**config.mk**
```make
export PLATFORM = ihp-sg13g2
export DESIGN_NAME = round_controller_flat
export DESIGN_NICKNAME = d
export VERILOG_FILES = /design/src/rtl/round_controller_if.sv /design/src/rtl/round_controller.sv /design/src/flat_wrapper.sv
export SDC_FILE = /design/constraint.sdc
export NUM_CORES = 1
export LEC_CHECK = 0
export BUFFER_PORTS_ARGS = -buffer_cell sg13g2_buf_2
export CORE_UTILIZATION = 50
export DETAILED_ROUTE_END_ITERATION = 16
export PLACE_DENSITY = 0.74
export SLEW_MARGIN = 20
export SYNTH_ARGS = -nofsm -noshare
export SYNTH_HDL_FRONTEND = slang
export SYNTH_SLANG_ARGS = --single-unit
```
**constraint.sdc**
```tcl
create_clock -name slowed_shield_clk -period 1.8 [get_ports slowed_shield_clk]
set_input_delay 0.09 -clock slowed_shield_clk [delete_from_list [all_inputs] [get_ports slowed_shield_clk]]
set_output_delay 0.09 -clock slowed_shield_clk [all_outputs]
set_load 0.05 [all_outputs]
```
**src/rtl/round_controller_if.sv**
```systemverilog
// Bundles the referee's game-side signals: start/health in, round status out.
interface round_controller_if;
  logic       start_btn;
  logic [3:0] p0_health;
  logic [3:0] p1_health;
  logic       finish;
  logic       round_reset;
  logic [4:0] state;
  logic [1:0] countdown;
  logic [6:0] round_time;
  logic [1:0] round_num;
  logic [1:0] p0_wins;
  logic [1:0] p1_wins;
  logic [1:0] round_winner;
  logic [1:0] match_winner;

  // Game logic side: supplies inputs, observes status.
  modport master (
    output start_btn, p0_health, p1_health,
    input  finish, round_reset, state, countdown, round_time,
           round_num, p0_wins, p1_wins, round_winner, match_winner
  );

  // Referee side.
  modport slave (
    input  start_btn, p0_health, p1_health,
    output finish, round_reset, state, countdown, round_time,
           round_num, p0_wins, p1_wins, round_winner, match_winner
  );
endinterface

```
**src/rtl/round_controller.sv**
```systemverilog
// Match/round referee on the 2 Hz shield tick: countdown, round clock,
// KO/timeout detection, win tally and best-of-N match flow.
module round_controller #(
  parameter int unsigned ROUND_SECONDS = 60,
  parameter int unsigned WINS_TO_MATCH = 2,
  parameter int unsigned MAX_ROUNDS    = 3,
  parameter int unsigned READY_TICKS   = 6,
  parameter int unsigned OVER_TICKS    = 4
) (
  input logic               slowed_shield_clk,
  input logic               reset,
  round_controller_if.slave bus
);

  localparam int unsigned CNT_MAX = (READY_TICKS > OVER_TICKS) ? READY_TICKS : OVER_TICKS;
  localparam int unsigned CNT_W   = (CNT_MAX < 2) ? 1 : $clog2(CNT_MAX + 1);

  localparam logic [4:0] S_IDLE       = 5'b00001;
  localparam logic [4:0] S_READY      = 5'b00010;
  localparam logic [4:0] S_FIGHT      = 5'b00100;
  localparam logic [4:0] S_ROUND_OVER = 5'b01000;
  localparam logic [4:0] S_MATCH_OVER = 5'b10000;

  localparam logic [1:0] W_NONE = 2'b00;
  localparam logic [1:0] W_P0   = 2'b01;
  localparam logic [1:0] W_P1   = 2'b10;
  localparam logic [1:0] W_DRAW = 2'b11;

  localparam logic [6:0]       RT_INIT    = 7'(ROUND_SECONDS);
  localparam logic [CNT_W-1:0] READY_INIT = CNT_W'(READY_TICKS);
  localparam logic [CNT_W-1:0] OVER_INIT  = CNT_W'(OVER_TICKS);
  localparam logic [CNT_W-1:0] CNT_ONE    = CNT_W'(1);
  localparam logic [1:0]       WINS_TGT   = 2'(WINS_TO_MATCH);
  localparam logic [1:0]       LAST_ROUND = 2'(MAX_ROUNDS);

  logic [4:0]       state_q, state_d;
  logic [CNT_W-1:0] cnt_q, cnt_d;
  logic             half_q, half_d;
  logic             finish_q, finish_d;
  logic             round_reset_q, round_reset_d;
  logic [1:0]       countdown_q, countdown_d;
  logic [6:0]       round_time_q, round_time_d;
  logic [1:0]       round_num_q, round_num_d;
  logic [1:0]       p0_wins_q, p0_wins_d;
  logic [1:0]       p1_wins_q, p1_wins_d;
  logic [1:0]       round_winner_q, round_winner_d;
  logic [1:0]       match_winner_q, match_winner_d;

  logic [1:0]       fight_result;
  logic [CNT_W:0]   cnt_plus;

  // Next-state and registered-output computation for one tick.
  always_comb begin
    state_d        = state_q;
    cnt_d          = cnt_q;
    half_d         = half_q;
    round_reset_d  = 1'b0;
    round_time_d   = round_time_q;
    round_num_d    = round_num_q;
    p0_wins_d      = p0_wins_q;
    p1_wins_d      = p1_wins_q;
    round_winner_d = round_winner_q;
    match_winner_d = match_winner_q;
    fight_result   = W_NONE;

    case (state_q)
      S_IDLE: begin
        if (bus.start_btn) begin
          state_d       = S_READY;
          cnt_d         = READY_INIT;
          round_reset_d = 1'b1;
        end
      end

      S_READY: begin
        if (cnt_q == CNT_ONE) begin
          state_d        = S_FIGHT;
          cnt_d          = '0;
          round_time_d   = RT_INIT;
          half_d         = 1'b0;
          round_winner_d = W_NONE;
        end else begin
          cnt_d = cnt_q - CNT_ONE;
        end
      end

      S_FIGHT: begin
        if (bus.p0_health == 4'd0 && bus.p1_health == 4'd0) begin
          fight_result = W_DRAW;
        end else if (bus.p0_health == 4'd0) begin
          fight_result = W_P1;
        end else if (bus.p1_health == 4'd0) begin
          fight_result = W_P0;
        end else if (round_time_q == 7'd0) begin
          if (bus.p0_health > bus.p1_health) begin
            fight_result = W_P0;
          end else if (bus.p0_health < bus.p1_health) begin
            fight_result = W_P1;
          end else begin
            fight_result = W_DRAW;
          end
        end else if (half_q) begin
          round_time_d = round_time_q - 7'd1;
          half_d       = 1'b0;
        end else begin
          half_d = 1'b1;
        end

        if (fight_result != W_NONE) begin
          state_d        = S_ROUND_OVER;
          cnt_d          = OVER_INIT;
          round_winner_d = fight_result;
          if (fight_result == W_P0 && p0_wins_q != 2'd3) begin
            p0_wins_d = p0_wins_q + 2'd1;
          end
          if (fight_result == W_P1 && p1_wins_q != 2'd3) begin
            p1_wins_d = p1_wins_q + 2'd1;
          end
        end
      end

      S_ROUND_OVER: begin
        if (cnt_q == CNT_ONE) begin
          cnt_d = '0;
          if (p0_wins_q == WINS_TGT) begin
            state_d        = S_MATCH_OVER;
            match_winner_d = W_P0;
          end else if (p1_wins_q == WINS_TGT) begin
            state_d        = S_MATCH_OVER;
            match_winner_d = W_P1;
          end else if (round_num_q == LAST_ROUND) begin
            state_d = S_MATCH_OVER;
            if (p0_wins_q > p1_wins_q) begin
              match_winner_d = W_P0;
            end else if (p0_wins_q < p1_wins_q) begin
              match_winner_d = W_P1;
            end else begin
              match_winner_d = W_DRAW;
            end
          end else begin
            state_d       = S_READY;
            cnt_d         = READY_INIT;
            round_num_d   = round_num_q + 2'd1;
            round_reset_d = 1'b1;
          end
        end else begin
          cnt_d = cnt_q - CNT_ONE;
        end
      end

      S_MATCH_OVER: begin
        if (bus.start_btn) begin
          state_d        = S_READY;
          cnt_d          = READY_INIT;
          round_reset_d  = 1'b1;
          p0_wins_d      = 2'd0;
          p1_wins_d      = 2'd0;
          round_num_d    = 2'd1;
          match_winner_d = W_NONE;
          round_winner_d = W_NONE;
        end
      end

      default: begin
        state_d = S_IDLE;
      end
    endcase

    finish_d = (state_d != S_FIGHT);
    cnt_plus = {1'b0, cnt_d} + (CNT_W + 1)'(1);
    if (state_d == S_READY) begin
      countdown_d = 2'(cnt_plus >> 1);
    end else begin
      countdown_d = 2'd0;
    end
  end

  // State register with synchronous active-low reset.
  always_ff @(posedge slowed_shield_clk) begin
    if (!reset) begin
      state_q        <= S_IDLE;
      cnt_q          <= '0;
      half_q         <= 1'b0;
      finish_q       <= 1'b1;
      round_reset_q  <= 1'b0;
      countdown_q    <= 2'd0;
      round_time_q   <= RT_INIT;
      round_num_q    <= 2'd1;
      p0_wins_q      <= 2'd0;
      p1_wins_q      <= 2'd0;
      round_winner_q <= W_NONE;
      match_winner_q <= W_NONE;
    end else begin
      state_q        <= state_d;
      cnt_q          <= cnt_d;
      half_q         <= half_d;
      finish_q       <= finish_d;
      round_reset_q  <= round_reset_d;
      countdown_q    <= countdown_d;
      round_time_q   <= round_time_d;
      round_num_q    <= round_num_d;
      p0_wins_q      <= p0_wins_d;
      p1_wins_q      <= p1_wins_d;
      round_winner_q <= round_winner_d;
      match_winner_q <= match_winner_d;
    end
  end

  assign bus.state        = state_q;
  assign bus.finish       = finish_q;
  assign bus.round_reset  = round_reset_q;
  assign bus.countdown    = countdown_q;
  assign bus.round_time   = round_time_q;
  assign bus.round_num    = round_num_q;
  assign bus.p0_wins      = p0_wins_q;
  assign bus.p1_wins      = p1_wins_q;
  assign bus.round_winner = round_winner_q;
  assign bus.match_winner = match_winner_q;

endmodule

```
**src/flat_wrapper.sv**
```systemverilog
// flat-port wrapper written by rule: the top's interface ports become plain ports
module round_controller_flat 
#(
  parameter int unsigned ROUND_SECONDS = 60,
  parameter int unsigned WINS_TO_MATCH = 2,
  parameter int unsigned MAX_ROUNDS    = 3,
  parameter int unsigned READY_TICKS   = 6,
  parameter int unsigned OVER_TICKS    = 4
)
  (slowed_shield_clk, reset, bus_start_btn, bus_p0_health, bus_p1_health, bus_finish, bus_round_reset, bus_state, bus_countdown, bus_round_time, bus_round_num, bus_p0_wins, bus_p1_wins, bus_round_winner, bus_match_winner);
  round_controller_if bus_i ();
  input logic slowed_shield_clk;
  input logic reset;
  input wire logic [$bits(bus_i.start_btn)-1:0] bus_start_btn;
  input wire logic [$bits(bus_i.p0_health)-1:0] bus_p0_health;
  input wire logic [$bits(bus_i.p1_health)-1:0] bus_p1_health;
  output wire logic [$bits(bus_i.finish)-1:0] bus_finish;
  output wire logic [$bits(bus_i.round_reset)-1:0] bus_round_reset;
  output wire logic [$bits(bus_i.state)-1:0] bus_state;
  output wire logic [$bits(bus_i.countdown)-1:0] bus_countdown;
  output wire logic [$bits(bus_i.round_time)-1:0] bus_round_time;
  output wire logic [$bits(bus_i.round_num)-1:0] bus_round_num;
  output wire logic [$bits(bus_i.p0_wins)-1:0] bus_p0_wins;
  output wire logic [$bits(bus_i.p1_wins)-1:0] bus_p1_wins;
  output wire logic [$bits(bus_i.round_winner)-1:0] bus_round_winner;
  output wire logic [$bits(bus_i.match_winner)-1:0] bus_match_winner;
  assign bus_i.start_btn = bus_start_btn;
  assign bus_i.p0_health = bus_p0_health;
  assign bus_i.p1_health = bus_p1_health;
  assign bus_finish = bus_i.finish;
  assign bus_round_reset = bus_i.round_reset;
  assign bus_state = bus_i.state;
  assign bus_countdown = bus_i.countdown;
  assign bus_round_time = bus_i.round_time;
  assign bus_round_num = bus_i.round_num;
  assign bus_p0_wins = bus_i.p0_wins;
  assign bus_p1_wins = bus_i.p1_wins;
  assign bus_round_winner = bus_i.round_winner;
  assign bus_match_winner = bus_i.match_winner;
  round_controller #(.ROUND_SECONDS(ROUND_SECONDS), .WINS_TO_MATCH(WINS_TO_MATCH), .MAX_ROUNDS(MAX_ROUNDS), .READY_TICKS(READY_TICKS), .OVER_TICKS(OVER_TICKS)) u_core (.slowed_shield_clk(slowed_shield_clk), .reset(reset), .bus(bus_i));
endmodule
```
==> metrics.txt, run 1 <==
largest net degree at the start of global routing 9; worst slew pin tran around 0.33 ns; Setup-failing EPs final 0; Worst Setup End Kind flop; Hold Path Class primary input to flop; PortBufs 36; post-synthesis sequential area ratio approximately 45%; pins over their fanout limit 0; initial DRC count 119; RSZ-0062 raised after global routing false; post-synth cell types 30; Placer Congestion approximately 0.47; Peak VDD IR 3.18 mV; antenna violations before repair 0; CTS Sinks 30; Synth top cells by count nor2_1 (32), dfrbpq_1 (30), nand2_1 (22), a21oi_1 (18), o21ai_1 (18); Synth Flop Type dfrbpq_1; cell count after synthesis around 230; Power, Total between 0.001 and 0.0015 W; startpoint types flop; Syn Area/Cell between 10 and 15 µm²; most frequent cell after synthesis nor2_1; vias in the first global route between 1500 and 2000; post-synth top area cell dfrbpq_1; die span in x roughly 120 µm; Longest Clk Path Bufs 2; DIE HEIGHT about 120 µm; vias per cell 5.64; Inst Count DP between 200 and 300; part of the cycle the worst path needs 82.6%; core area around 6400 µm²; Fin. Hold Viols 0; status completed; postcts setup bufs 0; Worst Path Required between 1.5 and 2 ns; drc violations 0; Synth area leaders dfrbpq_1 (45%), nor2_1 (7.1%), a21oi_1 (5.0%); die area about 13000 µm²; Antenna Violating Nets Remaining 0; synthesized area about 3300 µm²; clk_skew 0.00337 ns; Slew Limit Fails 0; final WL ~6300 µm; Synth Register Bits 30; setup TNS 0 ns; register share of total power ~65%; P_int roughly 0.0011 W; global route total overflow 0; yosys synthesis warning count 1; clk slew on worst S/H paths around 0.040 ns; first-pass GRT wire length 10400 µm; CP Class flop to flop; Sw Share a little under a fifth; total CTS buffers 9; GRT Total Usage 6.90%; worst skew pair latency roughly 0.22 ns; share of cells above drive strength 1 17.0%; final std cells w/o fill between 300 and 400; PostCTS Resize Cnt 0; Leak Pwr ~170 nW; CTS tree built; cts hold-fix bufs 0; logic gate share of total power a little over a tenth; Clk pwr share 24.1%; num ports 37; routed len/inst 20.6 µm; relative slew slack 86.8%; critical path fanouts, max 7; drt pass-1 iters 4; antenna cells 0; Sw Pwr around 0.00027 W; via count 1719; CTS Root Cell buf_4; Syn-to-layout area delta 20.9%; Post-DP HPWL ~5000 µm; row cnt 21; Max-cap violations 0; Tapcell Cnt 0; Final nets ~320; PD cells 358 nW/µm²; Yosys top cell area share between 40% and 50%; H-tree depth 3; crit path DAT roughly 1.6 ns; fmax ~0.67 GHz; WHS about 0.080 ns; min cycle time layout 1.49 ns; Initial Util 51.3%
-- metal layers --
| metal | routed length, µm | vias to the layer above | global-route usage (%) |
|---|---|---|---|
| Metal1 | - | 939 | - |
| Metal2 | 3640 | 752 | 19.3 |
| Metal5 | 0 | - | 0 |
| Metal3 | 2540 | 28 | 9.62 |
| Metal4 | 123 | 0 | 0 |
-- cell type report --
cell class	count	area, µm²
fillers	354	2430
multi-input cells	176	1690
flip-flops and latches	30	1470
repair buffers	41	363
tie cells	30	218
clock buffers	9	131
inverters	17	92.5
clock inverters	2	10.9
-- flip-flops by register name, indices dropped and copies added, names as in the netlist --
signal / cells
u_core.half_q: 1
u_core.bus.p0_wins: 2
u_core.bus.round_winner: 2
u_core.bus.round_time: 7
u_core.bus.round_reset: 1
u_core.bus.match_winner: 2
u_core.bus.round_num: 2
u_core.bus.finish: 1
u_core.bus.countdown: 2
u_core.bus.state: 5
u_core.bus.p1_wins: 2
u_core.cnt_q: 3
-- metrics by stage --
stage / util [%] / instance area [µm²] / worst slack [ns]
after global placement: 59.8 / 3830 / 0.375
after detailed placement: 59.8 / 3830 / 0.306
after global routing: 62.0 / 3970 / 0.101
final: 62.0 / 3970 / 0.313
after floorplan: - / 3490 / 0.402
after CTS: 62.0 / 3970 / 0.293
-- critical path, stage by stage (launching register included) --
cell	delay [ns]
dfrbpq_1	0.23
nor4_2	0.10
a221oi_1	0.26
nand2_2	0.19
o21ai_1	0.32
a21oi_1	0.13
o21ai_1	0.12
-- power groups by stage --
stage | sequential (W) | combinational, W | clock, W
floorplan | 0.000955 | 0.0000866 | 0
global placement | 0.000933 | 0.000150 | 0
detailed placement | 0.000934 | 0.000153 | 0
CTS | 0.000925 | 0.000153 | 0.000355
global route | 0.000926 | 0.000172 | 0.000383
finish | 0.000925 | 0.000153 | 0.000343
-- final timing paths --
check                                                           start                                    end  slack (ns)  cells past startpoint
worst min-delay path                                            reset   u_core.bus.round_num[0]$_SDFFE_PN1P_        0.08                      2
worst max register to register  u_core.bus.round_time[0]$_SDFFE_PN0P_  u_core.bus.round_time[3]$_SDFFE_PN1P_        0.31                      6
worst min register to register  u_core.bus.round_time[6]$_SDFFE_PN0P_  u_core.bus.round_time[6]$_SDFFE_PN0P_        0.29                      2
worst max-delay path            u_core.bus.round_time[0]$_SDFFE_PN0P_  u_core.bus.round_time[3]$_SDFFE_PN1P_        0.31                      6
-- logic make-up after synthesis --
| family | after synthesis | share of synthesized area, % |
|---|---|---|
| buffers and inverters | 21 | 3.70 |
| and+or+nand+nor | 115 | 31.2 |
| DFF | 30 | 44.8 |
| other | 1 | 0.221 |
| xor gates and xnor gates | 6 | 2.65 |
| AOI/OAI and AO/OA | 55 | 17.5 |
-- placed cells by master, fill, tap and decap left out, drive strengths merged, types with 5 or more instances in the layout --
cell and n:
nand3 10, dfrbpq 30, and2 9, tiehi 30, nand2b 9, and3 6, nand2 23, nor2 32
a221oi 7, inv 19, buf 50, o21ai 18, a22oi 7, nor3 9, a21oi 20, nor2b 5
Note: power is estimated with default switching activity, not from simulation.
==> run 2, diff against run 1 <==
- PLACE_DENSITY: 0.74 -> 0.77
- clock period: 1.8 -> 1.22 ns (I/O delays scaled with it)
==> metrics.txt, run 2 (same netlist as run 1, synthesis figures left out) <==
antenna violations before repair 0; Peak VDD IR 6.70 mV; fmax roughly 0.8 GHz; vias in the first global route approximately 1900; Hold Path Class primary input to flop; Inst Count DP around 340; initial DRC count 94; final instance area ~4500 µm²; Power, Total between 0.002 and 0.0025 W; worst slew pin tran between 0.2 and 0.25 ns; die area about 13000 µm²; DIE HEIGHT about 120 µm; failing checks setup timing; share of cells above drive strength 1 about a quarter; part of the cycle the worst path needs 102%; CP Class flop to flop; Post-DP HPWL between 5000 and 6000 µm; CTS Sinks 30; final setup margin -0.0247 ns; Largest register FFs 7; Final nets 372; Placer Congestion around 0.47; critical path fanouts, max 4; via count between 1500 and 2000; total CTS buffers 9; first-pass GRT wire length 11100 µm; pins over their fanout limit 0; clk_skew between 0.003 and 0.004 ns; Setup-failing EPs final 2; PortBufs 36; final std cells w/o fill roughly 370; CTS tree built; startpoint types flop; Max-cap violations 0; die span in x between 100 and 150 µm; min cycle time layout 1.24 ns; global route total overflow 0; final WL 6850 µm; relative slew slack 90.5%; PD cells between 400 and 500 nW/µm²; GRT Total Usage approximately 7.3%; worst skew pair latency 0.22 ns; Post-DP Area about 4200 µm²; antenna cells 0; commonest non-fill, non-tap cell in the layout buf_1; Slew Limit Fails 0; Leak Pwr between 100 and 150 nW; row cnt 21; Worst Setup End Kind flop; RSZ-0062 raised after global routing true; drc violations 0; Layout Utilization a little under three quarters; Fin. Hold Viols 0; largest net degree at the start of global routing 9; Tapcell Cnt 0; num ports 37; vias per cell 5.28; CTS Root Cell buf_4; Longest Clk Path Bufs 2; routed len/inst about 19 µm; cts hold-fix bufs 0; core area between 6000 and 7000 µm²; most frequent cells in the layout buf_1 (51), buf_2 (48), nor2_1 (30), tiehi (30); drt pass-1 iters 4; H-tree depth 3; Antenna Violating Nets Remaining 0; Worst Path Required between 1 and 1.5 ns; Syn-to-layout area delta 38.1%; status complete, but fails checks; clk slew on worst S/H paths 0.04 ns; crit path DAT ~1.4 ns; Initial Util between 50% and 60%
-- run 2: path summary, 6_finish.rpt --
kind	from	to	slack, ns	cells after the start
setup / recovery	u_core.bus.round_time[0]$_SDFFE_PN0P_	u_core.bus.countdown[1]$_SDFF_PN0_	-0.02	9
hold / removal	reset	u_core.bus.round_time[2]$_SDFFE_PN1P_	0.04	2
setup reg to reg	u_core.bus.round_time[0]$_SDFFE_PN0P_	u_core.bus.countdown[1]$_SDFF_PN0_	-0.02	9
hold reg to reg	u_core.bus.round_num[1]$_SDFFE_PN0P_	u_core.bus.round_num[1]$_SDFFE_PN0P_	0.31	2
-- run 2: critical path, cell delays in order (launching register included) --
cell      delay, ns
dfrbpq_2       0.19
nor4_2         0.16
a221oi_1       0.11
buf_2          0.11
nand2_2        0.05
buf_2          0.09
nand3_1        0.09
a21oi_2        0.12
or3_1          0.11
and3_1         0.11
-- run 2: final cells by class --
type                       count  area, µm²
tie                           30        218
timing repair buffer          97        815
fill                         329       1870
clock buffer                  13        160
multi-input combinational    176       1750
clock inverter                 2       10.9
sequential                    30       1490
inverter                      17       92.5
-- run 2: layer usage --
metal / GRT usage (%) / routed length (µm)
Metal2: 20.1 / 3890
Metal3: 10.4 / 2760
Metal4: 0 / 203
Metal5: 0 / 0
-- run 2: per-stage QoR --
step                setup slack (ns)  hold WS (ns)  TNS, ns
floorplan                    -0.0699         0.147   -0.482
global placement             -0.0187         0.265  -0.0379
detailed placement           -0.0545         0.263   -0.244
CTS                          0.00157        0.0245        0
global route                  -0.111        0.0232   -0.827
finish                       -0.0247        0.0355  -0.0272
-- run 2: power by group --
| group | total (W) | switching, W | internal, W |
|---|---|---|---|
| Sequential | 0.00136 | 0.0000167 | 0.00135 |
| Clock | 0.000556 | 0.000246 | 0.000311 |
| Combinational | 0.000266 | 0.000161 | 0.000105 |
| Total | 0.00219 | 0.000423 | 0.00176 |
-- run 2: repair_timing --
item,CTS,global route
pin swaps,4,23
setup buffers,5,7
cloned,0,0
gates resized for setup,5,17
endpoints found under the setup margin,14,20
==> run 3, diff against run 2 <==
- CORE_MARGIN: unset -> 35
==> metrics.txt, run 3 (same netlist as run 1, synthesis figures left out) <==
status complete, but fails checks; failing checks setup timing; crit path DAT 1.38 ns; total CTS buffers 9; Seq. cell area 1490 µm²; Hold Path Depth 2; Largest register FFs 7; most frequent cells in the layout buf_2 (47), buf_1 (46), tiehi (30); global route total overflow 0; critical path fanouts, max 6; CP delay by family, top simple AND/OR/NAND/NOR gates; Tapcell Cnt 0; cts hold-fix bufs 0; area of the multi-input gates 1760 µm²; worst r2r path cells 8; startpoint types flop; PD cells around 490 nW/µm²; clk_skew ~0.0045 ns; CTS Root Cell buf_4; crit-path cells nor3_2 > buf_1 > and2_1 > nand3_1 > nand2_2 > nor3_2 > o21ai_1 > and3_1; via count 1890; row cnt 20; drc violations 0; CP Depth 8; Initial Util a little over half; Peak VDD IR approximately 4.4 mV; Fin. Hold Viols 0; share of cells above drive strength 1 between 20% and 30%; final std cells w/o fill roughly 360; Hold Path Class primary input to flop; final setup margin -0.0518 ns; die area 22800 µm²; CTS Sinks 30; GRT Total Usage under 10%; RSZ-0062 raised after global routing true; drt pass-1 iters 4; Antenna Violating Nets Remaining 0; largest net degree at the start of global routing 9; Longest Clk Path Bufs 2; antenna violations before repair 0; vias per cell ~5.3; Final nets 365; setup TNS -0.0759 ns; H-tree depth 3; Syn-to-layout area delta 37.0%; final WL about 8000 µm; Placer Congestion approximately 0.50; fillers between 300 and 400; Setup-failing EPs final 3; num ports 37; relative slew slack between 90% and 100%; fmax roughly 0.79 GHz; Max-cap violations 0; min cycle time layout about 1.3 ns; Post-DP HPWL ~6100 µm; initial DRC count ~120; first-pass GRT wire length about 12000 µm; Worst Setup End Kind flop; worst slew pin tran 0.220 ns; pins over their fanout limit 0; CTS tree built; commonest non-fill, non-tap cell in the layout buf_2; antenna cells 0; clk slew on worst S/H paths roughly 0.04 ns; critical path's largest stage delay between 0.2 and 0.25 ns; worst skew pair latency between 0.2 and 0.25 ns; Slew Limit Fails 0; Worst Path Required 1.33 ns; CP Class flop to flop; CP max-delay cell dfrbpq_2; Leak Pwr roughly 120 nW; routed len/inst between 20 and 25 µm; Inst Count DP approximately 330; part of the cycle the worst path needs 104%; DIE HEIGHT roughly 150 µm; Buf+Inv Stages, Crit Path 1; Critical Path Most Common Cell nor3_2; die span in x around 150 µm; core area slightly above 6000 µm²; PortBufs 36; vias in the first global route 1867
## run 3: changes by cell type in the layout (fill, tap and decap cells not counted), sizes merged
cell	previous run	this run
buf	110	104
## run 3: cell type report
| cell class | instances | area share [%] |
|---|---|---|
| Sequential cell | 30 | 33.2 |
| Clock inverter | 2 | 0.242 |
| Clock buffer | 14 | 3.71 |
| Timing Repair Buffer | 90 | 16.7 |
| Tie cell | 30 | 4.84 |
| Multi-Input combinational cell | 176 | 39.2 |
| Inverter | 17 | 2.06 |
## run 3: layer usage
layer	global-route usage, %	routed length [µm]	share of wire (%)	up-vias
Metal1	-	-	-	1044
Metal2	11.6	4530	58	814
Metal3	7.20	3130	40	32
Metal4	0.0797	163	2.1	0
Metal5	0	0	0	-
## run 3: final timing paths
check	start	end	slack, ns
worst min-delay path	reset	u_core.bus.round_time[2]$_SDFFE_PN1P_	0.04
worst max register to register	u_core.bus.state[1]$_SDFF_PN0_	u_core.bus.countdown[1]$_SDFF_PN0_	-0.05
worst max-delay path	u_core.bus.state[1]$_SDFF_PN0_	u_core.bus.countdown[1]$_SDFF_PN0_	-0.05
worst min register to register	u_core.bus.round_time[6]$_SDFFE_PN0P_	u_core.bus.round_time[6]$_SDFFE_PN0P_	0.28
## run 3: stage by stage
stage	power [W]	area, µm²	hold WS, ns	setup slack, ns	util (%)
after floorplan	0.00154	3520	0.147	-0.0699	-
after global placement	0.00162	4100	0.268	0.00110	67.2
after detailed placement	0.00163	4100	0.270	-0.0157	67.2
after CTS	0.00220	4320	0.0337	-0.00990	70.8
after global routing	0.00229	4500	0.0267	-0.109	73.8
final	0.00220	4500	0.0386	-0.0518	73.8
## run 3: repair_timing
action | CTS | global route
resized for setup | 2 | 20
pin swaps | 4 | 23
setup buffers | 4 | 14
setup endpoints to repair | 6 | 22
## run 3: power breakdown
part,internal [W],switching (W)
clock,0.000320,0.000246
combinational,0.000101,0.000167
sequential,0.00135,0.0000209
